<file path="config.mk">
export PLATFORM = ihp-sg13g2
export DESIGN_NAME = updown_mod_counter
export DESIGN_NICKNAME = d
export VERILOG_FILES = /design/src/rtl/counter_pkg.sv /design/src/rtl/count_prescaler.sv /design/src/rtl/updown_mod_counter.sv
export SDC_FILE = /design/constraint.sdc
export NUM_CORES = 1
export LEC_CHECK = 0
export BUFFER_PORTS_ARGS = -buffer_cell sg13g2_buf_2
export CORE_AREA = 25 25 88 91
export DETAILED_ROUTE_END_ITERATION = 8
export DIE_AREA = 0 0 113 116
export GPL_TIMING_DRIVEN = 0
export PLACE_DENSITY = 0.57
export SYNTH_ARGS = -nofsm -noshare
export SYNTH_HDL_FRONTEND = slang
export SYNTH_HIERARCHICAL = 1
export SYNTH_SLANG_ARGS = --single-unit
export TNS_END_PERCENT = 5
</file>
<file path="constraint.sdc">
create_clock -name clk -period 1.1 [get_ports clk]
set_input_delay 0.055 -clock clk [delete_from_list [all_inputs] [get_ports clk]]
set_output_delay 0.055 -clock clk [all_outputs]
set_load 0.01 [all_outputs]
</file>
<file path="src/rtl/counter_pkg.sv">
// Shared constants for the up/down modulus counter: direction and boundary-mode
// encodings plus the width helper for the optional prescaler (COUNTER_PRESCALER_EN).
package counter_pkg;

  typedef enum logic {DOWN = 1'b0, UP = 1'b1} dir_e;
  typedef enum logic {WRAP = 1'b0, SAT = 1'b1} mode_e;

  // A prescale of 1 still needs a one-bit register so the port widths stay legal.
  function automatic int presc_width(input int prescale);
    return (prescale <= 1) ? 1 : $clog2(prescale);
  endfunction

endpackage

</file>
<file path="src/rtl/count_prescaler.sv">
// Divides enabled cycles by PRESCALE; tick marks the enabled cycle that ends a period.
// Only instantiated when COUNTER_PRESCALER_EN is defined.
module count_prescaler
  import counter_pkg::*;
#(
  parameter int PRESCALE = 4
) (
  input  logic clk,
  input  logic rst,
  input  logic clr,
  input  logic en,
  output logic tick
);

  localparam int PW = presc_width(PRESCALE);
  localparam logic [PW-1:0] LAST_C = PW'(PRESCALE - 1);

  logic [PW-1:0] phase_q, phase_d;

  always_comb begin
    phase_d = phase_q;
    if (clr) begin
      phase_d = '0;
    end else if (en) begin
      phase_d = (phase_q == LAST_C) ? '0 : phase_q + 1'b1;
    end
  end

  assign tick = en && !clr && (phase_q == LAST_C);

  always_ff @(posedge clk) begin
    if (rst) begin
      phase_q <= '0;
    end else begin
      phase_q <= phase_d;
    end
  end

endmodule

</file>
<file path="src/rtl/updown_mod_counter.sv">
// Up/down counter over 0..MODULUS-1 with wrap or saturate at the boundary, load clamp,
// terminal-count pulse and sticky boundary flag. COUNTER_PRESCALER_EN adds a step prescaler.
module updown_mod_counter
  import counter_pkg::*;
#(
  parameter int WIDTH    = 7,
  parameter int MODULUS  = 100,
  parameter int PRESCALE = 4
) (
  input  logic             clk,
  input  logic             rst,
  input  logic             en,
  input  logic             up,
  input  logic             sat,
  input  logic             load,
  input  logic [WIDTH-1:0] load_val,
  output logic [WIDTH-1:0] count,
  output logic             tc,
  output logic             ovf
);

  generate
    if (MODULUS < 2 || MODULUS > (1 << WIDTH) || PRESCALE < 1) begin : g_bad_params
      $error("updown_mod_counter: MODULUS must be 2..2**WIDTH and PRESCALE >= 1");
    end
  endgenerate

  localparam logic [WIDTH-1:0] MAX_C = WIDTH'(MODULUS - 1);

  logic [WIDTH-1:0] count_q, count_d;
  logic             tc_q, tc_d;
  logic             ovf_q, ovf_d;
  logic             step;
  logic             at_bound;

`ifdef COUNTER_PRESCALER_EN
  count_prescaler #(
    .PRESCALE(PRESCALE)
  ) u_prescaler (
    .clk (clk),
    .rst (rst),
    .clr (load),
    .en  (en),
    .tick(step)
  );
`else
  assign step = en;
`endif

  assign at_bound = (up == UP) ? (count_q == MAX_C) : (count_q == '0);

  always_comb begin
    count_d = count_q;
    tc_d    = 1'b0;
    ovf_d   = ovf_q;
    if (load) begin
      count_d = (load_val > MAX_C) ? MAX_C : load_val;
      ovf_d   = 1'b0;
    end else if (step) begin
      if (at_bound) begin
        tc_d  = 1'b1;
        ovf_d = 1'b1;
        // Saturate leaves count where it is; wrap jumps to the opposite end.
        if (sat == WRAP) begin
          count_d = (up == UP) ? '0 : MAX_C;
        end
      end else begin
        count_d = (up == UP) ? count_q + 1'b1 : count_q - 1'b1;
      end
    end
  end

  always_ff @(posedge clk) begin
    if (rst) begin
      count_q <= '0;
      tc_q    <= 1'b0;
      ovf_q   <= 1'b0;
    end else begin
      count_q <= count_d;
      tc_q    <= tc_d;
      ovf_q   <= ovf_d;
    end
  end

  assign count = count_q;
  assign tc    = tc_q;
  assign ovf   = ovf_q;

endmodule

</file>
Word level (Yosys, flattened, before mapping)
Cells that the tools add are included.
{"block": "word_totals", "reg_bits": 9, "input_bits": 13, "output_inout_bits": 9}
{"block": "classes", "n_addsub": 2, "n_lt_le_gt_ge": 1, "n_eq_ne": 2, "n_mux": 9, "bitwise": 1, "n_reduce_logical": 6}
{"operator": "$mux W7", "n": 7}
{"operator": "$add A7 B1 Y7 const B", "n": 1}
{"operator": "$eq A7 B7 Y1 const B", "n": 1}
{"operator": "$gt A7 B7 Y1 const B", "n": 1}
{"operator": "$logic_not A7 Y1", "n": 1}
{"operator": "$sub A7 B1 Y7 const B", "n": 1}
{"operator": "$reduce_and A2 Y1", "n": 2}
{"operator": "$ne A3 B3 Y1 const B", "n": 1}
{"operator": "$reduce_or A3 Y1", "n": 1}
{"operator": "$mux W1", "n": 2}
{"operator": "$reduce_bool A2 Y1", "n": 1}
{"operator": "$reduce_or A2 Y1", "n": 1}
{"operator": "$not A1 Y1", "n": 1}

Logic depth before layout (Yosys ltp)
{"block": "depth", "ltp_word": 5, "depth_mapped": 7, "mapped_depth_nobuf": 5}

Least setup slack after synthesis
No wires, ideal clock.
{"block": "synth_path", "path_kind": "register to register", "startpoint": "register count_q[0] (netlist: count[0])", "endpoint": "register count_q[1] (netlist: count[1])", "setup_time_ns": 0.117, "t_arrival_ns": 1.071, "t_required_ns": 0.983, "path_slack_ns": -0.087, "path_stages_with_launch": 8, "synth_period_minus_slack_ns": 1.187, "path_cell_list": "dfrbpq_1 > buf_16 > and4_2 > buf_8 > mux2_2 > a22oi_1 > mux2_1 > and2_1"}
{"block": "synth_between", "elab_chain_len": 5}
{"element": "start: declaration", "line": "updown_mod_counter.sv:30", "source": "logic [WIDTH-1:0] count_q, count_d;"}
{"element": "start signal: assignment", "line": "updown_mod_counter.sv:79", "source": "count_q <= count_d;"}
{"element": "$sub A7 B1 Y7, or another cell as far along", "line": "updown_mod_counter.sv:68", "source": "count_d = (up == UP) ? count_q + 1'b1 : count_q - 1'b1;"}
{"element": "$mux W7 / $mux W1 (equally long branches)", "line": "updown_mod_counter.sv:68, updown_mod_counter.sv:50"}
{"element": "$mux W7", "line": "updown_mod_counter.sv:60", "source": "if (at_bound) begin"}
{"element": "$mux W7", "line": "updown_mod_counter.sv:59", "source": "end else if (step) begin"}
{"element": "$mux W7", "line": "updown_mod_counter.sv:56", "source": "if (load) begin"}
Parallel ways exist; a longest one is shown, timed or not. The select of a mux whose other input is x is not followed.
A chain may end at the register's enable or synchronous reset.

Worst setup path after layout
{"block": "layout_path", "startpoint": "register count_q[2] (netlist: count[2])", "endpoint": "register count_q[0] (netlist: count[0])"}
{"block": "layout_between", "elab_chain_len": 5}
{"element": "$eq A7 B7 Y1 / $logic_not A7 Y1 (equally long branches)", "line": "updown_mod_counter.sv:50", "source": "assign at_bound = (up == UP) ? (count_q == MAX_C) : (count_q == '0);"}
{"element": "$mux W1 *", "line": "updown_mod_counter.sv:50"}
{"element": "$mux W7", "line": "updown_mod_counter.sv:60"}
{"element": "$mux W7", "line": "updown_mod_counter.sv:59"}
{"element": "$mux W7", "line": "updown_mod_counter.sv:56"}
Every way passes the cells marked *; elsewhere a longest branch is shown, timed or not. The select of a mux whose other input is x is not followed.

==> results.md <==
* Status: finished with violations
* Failing checks: negative setup slack
* Worst-path clk slew at 0.07 ns
* Peak VDD IR at about 2.2 mV
* Share of cells above drive strength 1 at between 30 and 40%
* Yosys reg bits at 9
* Netlist Area Pre-Place at 1420 sq um
* Max-fanout violation count at 0
* Total Wirelength at 3720 um
* Clock skew at 0.0112 ns
* Cts bufs inserted at 3
* Gp weighted congestion at 0.478
* Post-DRT Antenna Nets at 0
* Post-DP HPWL at 2670 um
* Well Taps at 0
* Leak Pwr at 142 nW
* Fmax at 887 MHz
* Core Area at approximately 4000 sq um
* Layout Nets at around 170
* # diodes at 0
* Worst-Margin Slew at ~0.31 ns
* Routed via count at 931
* Final period utilization at 102%
* CP max stage delay at 0.23 ns
* Final setup fails at 5
* Largest net degree at the start of global routing at 9
* CTS Root Cell: buf_2
* Setup TNS at -0.0948 ns
* Yosys top cell by area: dfrbpq_1
* Storage cell area at 448 sq um
* Die H at roughly 120 um
* GRT Residual Overflow at 0
* DRC viols at 0
* Initial Util at 35.4%
* Final Hold Viols at 0
* Synth top area cells: dfrbpq_1 31%, a21oi_1 6.4%, o21ai_1 6.4%
* Area grow syn2layout at 32.9%
* Min Tclk post-route at roughly 1.1 ns
* Fin worst setup slack at -0.0273 ns
* Power Density at 483 nW/um^2
* CP endpoint kind: flip-flop
* Slowest stage cell on the critical path: dfrbpq_2
* Initial antenna violation count at 0
* Final cell count without fillers at 153
* CTS tree: built
* WS Path Type: reg2reg
* Final total power at 0.911 mW
* Cell count after synthesis at 99
* WL Metal3 at approximately 1400 um
* Via-to-Cell Ratio at 6.08
* Max-cap violation count at 0
* Total Routing Usage GR at under 10%
* Placed Cells at 132
* WP data required at 1.15 ns
* # rows at 17
* Post-route cell area at about 1900 sq um
* Fin. max-slew vios at 0
* Die width at 113 um
* Area after DPL at 1700 sq um
* CTS sink cnt at 9
* Rel. slew slack at 87.6%
* Vias in the first global route at 896
* Share of the yosys chip area belonging to registers at 31.1%
* Area of the multi-input gates at 853 sq um
* DR WL Metal4 at 243 um
* Routed wire per std cell at 24.3 um
* Deepest clock path buffer count at 2
* Library cells used by synthesis at 29
* Unrepaired setup endpoints after global routing: yes
* Syn avg cell area at 14.3 sq um
* Worst Setup Start Kind: flip-flop
* First-pass GRT wire length at 5880 um
* Clk Latency, worst-skew pair at 0.17 ns
* Yosys warns at 3
* DR pass1 iterations at 4
* PortBufs at 21
* Worst Hold Class: in2reg
* Crit path cell chain: buf_16 > nor3_2 > and3_1 > a22oi_1 > buf_2 > mux2_1 > and2_1
* Die area at ~13,000 sq um
* Wl on Metal2 at 2020 um
* Number of DRC markers in iteration 0 at 89
* Area fraction of the dominant cell type after synthesis at a little under a third
* CP max FO at 8
* Number of fill cells in the layout at 250
* Critical Path AT at 1.17 ns
* Final hold slack at just under 0.06 ns
* H-tree depth at 1
* Ports at 22
-- repair_timing --
item | in CTS | in global routing
gates resized for setup | 14 | 2
setup buffers | 15 | 5
setup endpoints to repair | 9 | 8
hold buffers | 0 | 0
pin swaps | 5 | 8
cloned | 0 | 0
-- per-stage QoR --
step | util, % | setup slack, ns
2_1_floorplan | - | -0.0456
3_3_place_gp | 41.7 | -0.148
3_5_place_dp | 42.4 | -0.336
4_1_cts | 45.8 | -0.00276
5_1_grt | 47.0 | -0.0961
6_report | 47.0 | -0.0273
-- cell type report --
class / count / area share (%)
clock buffers: 3 / 1.44
clock inverters: 1 / 0.289
inverters: 7 / 2.12
multi-input cells: 79 / 45.2
flip-flops and latches: 9 / 23.8
tie cells: 9 / 3.46
repair buffers: 45 / 23.7
-- worst paths after layout --
path	start	to	slack, ns	cells past startpoint
min reg2reg	count[5]$_SDFFE_PP0P_	count[5]$_SDFFE_PP0P_	0.36	2
max	count[2]$_SDFFE_PP0P_	count[0]$_SDFFE_PP0P_	-0.03	7
min	rst	count[2]$_SDFFE_PP0P_	0.06	2
max reg2reg	count[2]$_SDFFE_PP0P_	count[0]$_SDFFE_PP0P_	-0.03	7
-- power breakdown --
| group | internal (mW) | switching [mW] |
|---|---|---|
| combinational | 0.142 | 0.138 |
| sequential | 0.476 | 0.0194 |
| clock | 0.0571 | 0.0788 |
| total | 0.675 | 0.236 |
-- routing by layer --
| metal | track usage (%) | up-vias | share of wire [%] |
|---|---|---|---|
| Metal4 | 0 | 2 | 6.5 |
| Metal5 | 0 | - | 0.48 |
| Metal2 | 11.1 | 410 | 54 |
| Metal3 | 5.68 | 49 | 39 |
| Metal1 | - | 470 | - |
-- registers in the layout, summed over array words and instances, names as in the netlist --
signal,count
count,7
ovf,1
tc,1
-- cell families (layout without fill, tap and decap cells) --
group,after synthesis,in the layout,share of synthesized area [%]
AOI/OAI and AO/OA,32,32,22.9
xor gates and xnor gates,2,2,2.05
buffers and inverters,10,56,9.34
DFF,9,9,31.1
muxes,3,3,3.97
other,1,9,0.512
and+or+nand+nor,42,42,30.2
-- synthesized netlist by cell type, drive strengths merged --
master,count
a21oi,10
o21ai,10
and2,9
dfrbpq,9
a22oi,8
inv,7
nor2,5
nor3,5
nand2b,4
a221oi,3
and3,3
buf,3
mux2,3
nand2,3
or3,3
and4,2
nand3,2
nor2b,2
nor4,2
xnor2,2
a21o,1
nand3b,1
or2,1
tiehi,1
-- worst max-delay path, delay by kind of cell, from the launching register on --
| family | cells | cell delay, ns |
|---|---|---|
| compound gates | 1 | 0.06 |
| mux | 1 | 0.14 |
| buf+inv | 2 | 0.20 |
| simple gates | 3 | 0.37 |
| flops | 1 | 0.23 |
-- layout by cell type (no fill, tap or decap), types with 2 or more instances in the layout --
| cell | instances |
|---|---|
| buf_2 | 30 |
| buf_1 | 15 |
| o21ai_1 | 10 |
| and2_1 | 9 |
| tiehi | 9 |
| a21oi_1 | 8 |
| a22oi_1 | 8 |
| inv_1 | 7 |
| nor2_1 | 5 |
| dfrbpq_1 | 5 |
| nand2b_1 | 4 |
| nor3_1 | 4 |
| dfrbpq_2 | 4 |
| and3_1 | 3 |
| a221oi_1 | 3 |
| or3_1 | 3 |
| and4_2 | 2 |
| nor2b_1 | 2 |
| a21oi_2 | 2 |
| xnor2_1 | 2 |
| mux2_1 | 2 |
| nand2_1 | 2 |
| nand3_1 | 2 |
| buf_8 | 2 |
Power figures use the tool's default switching activity.
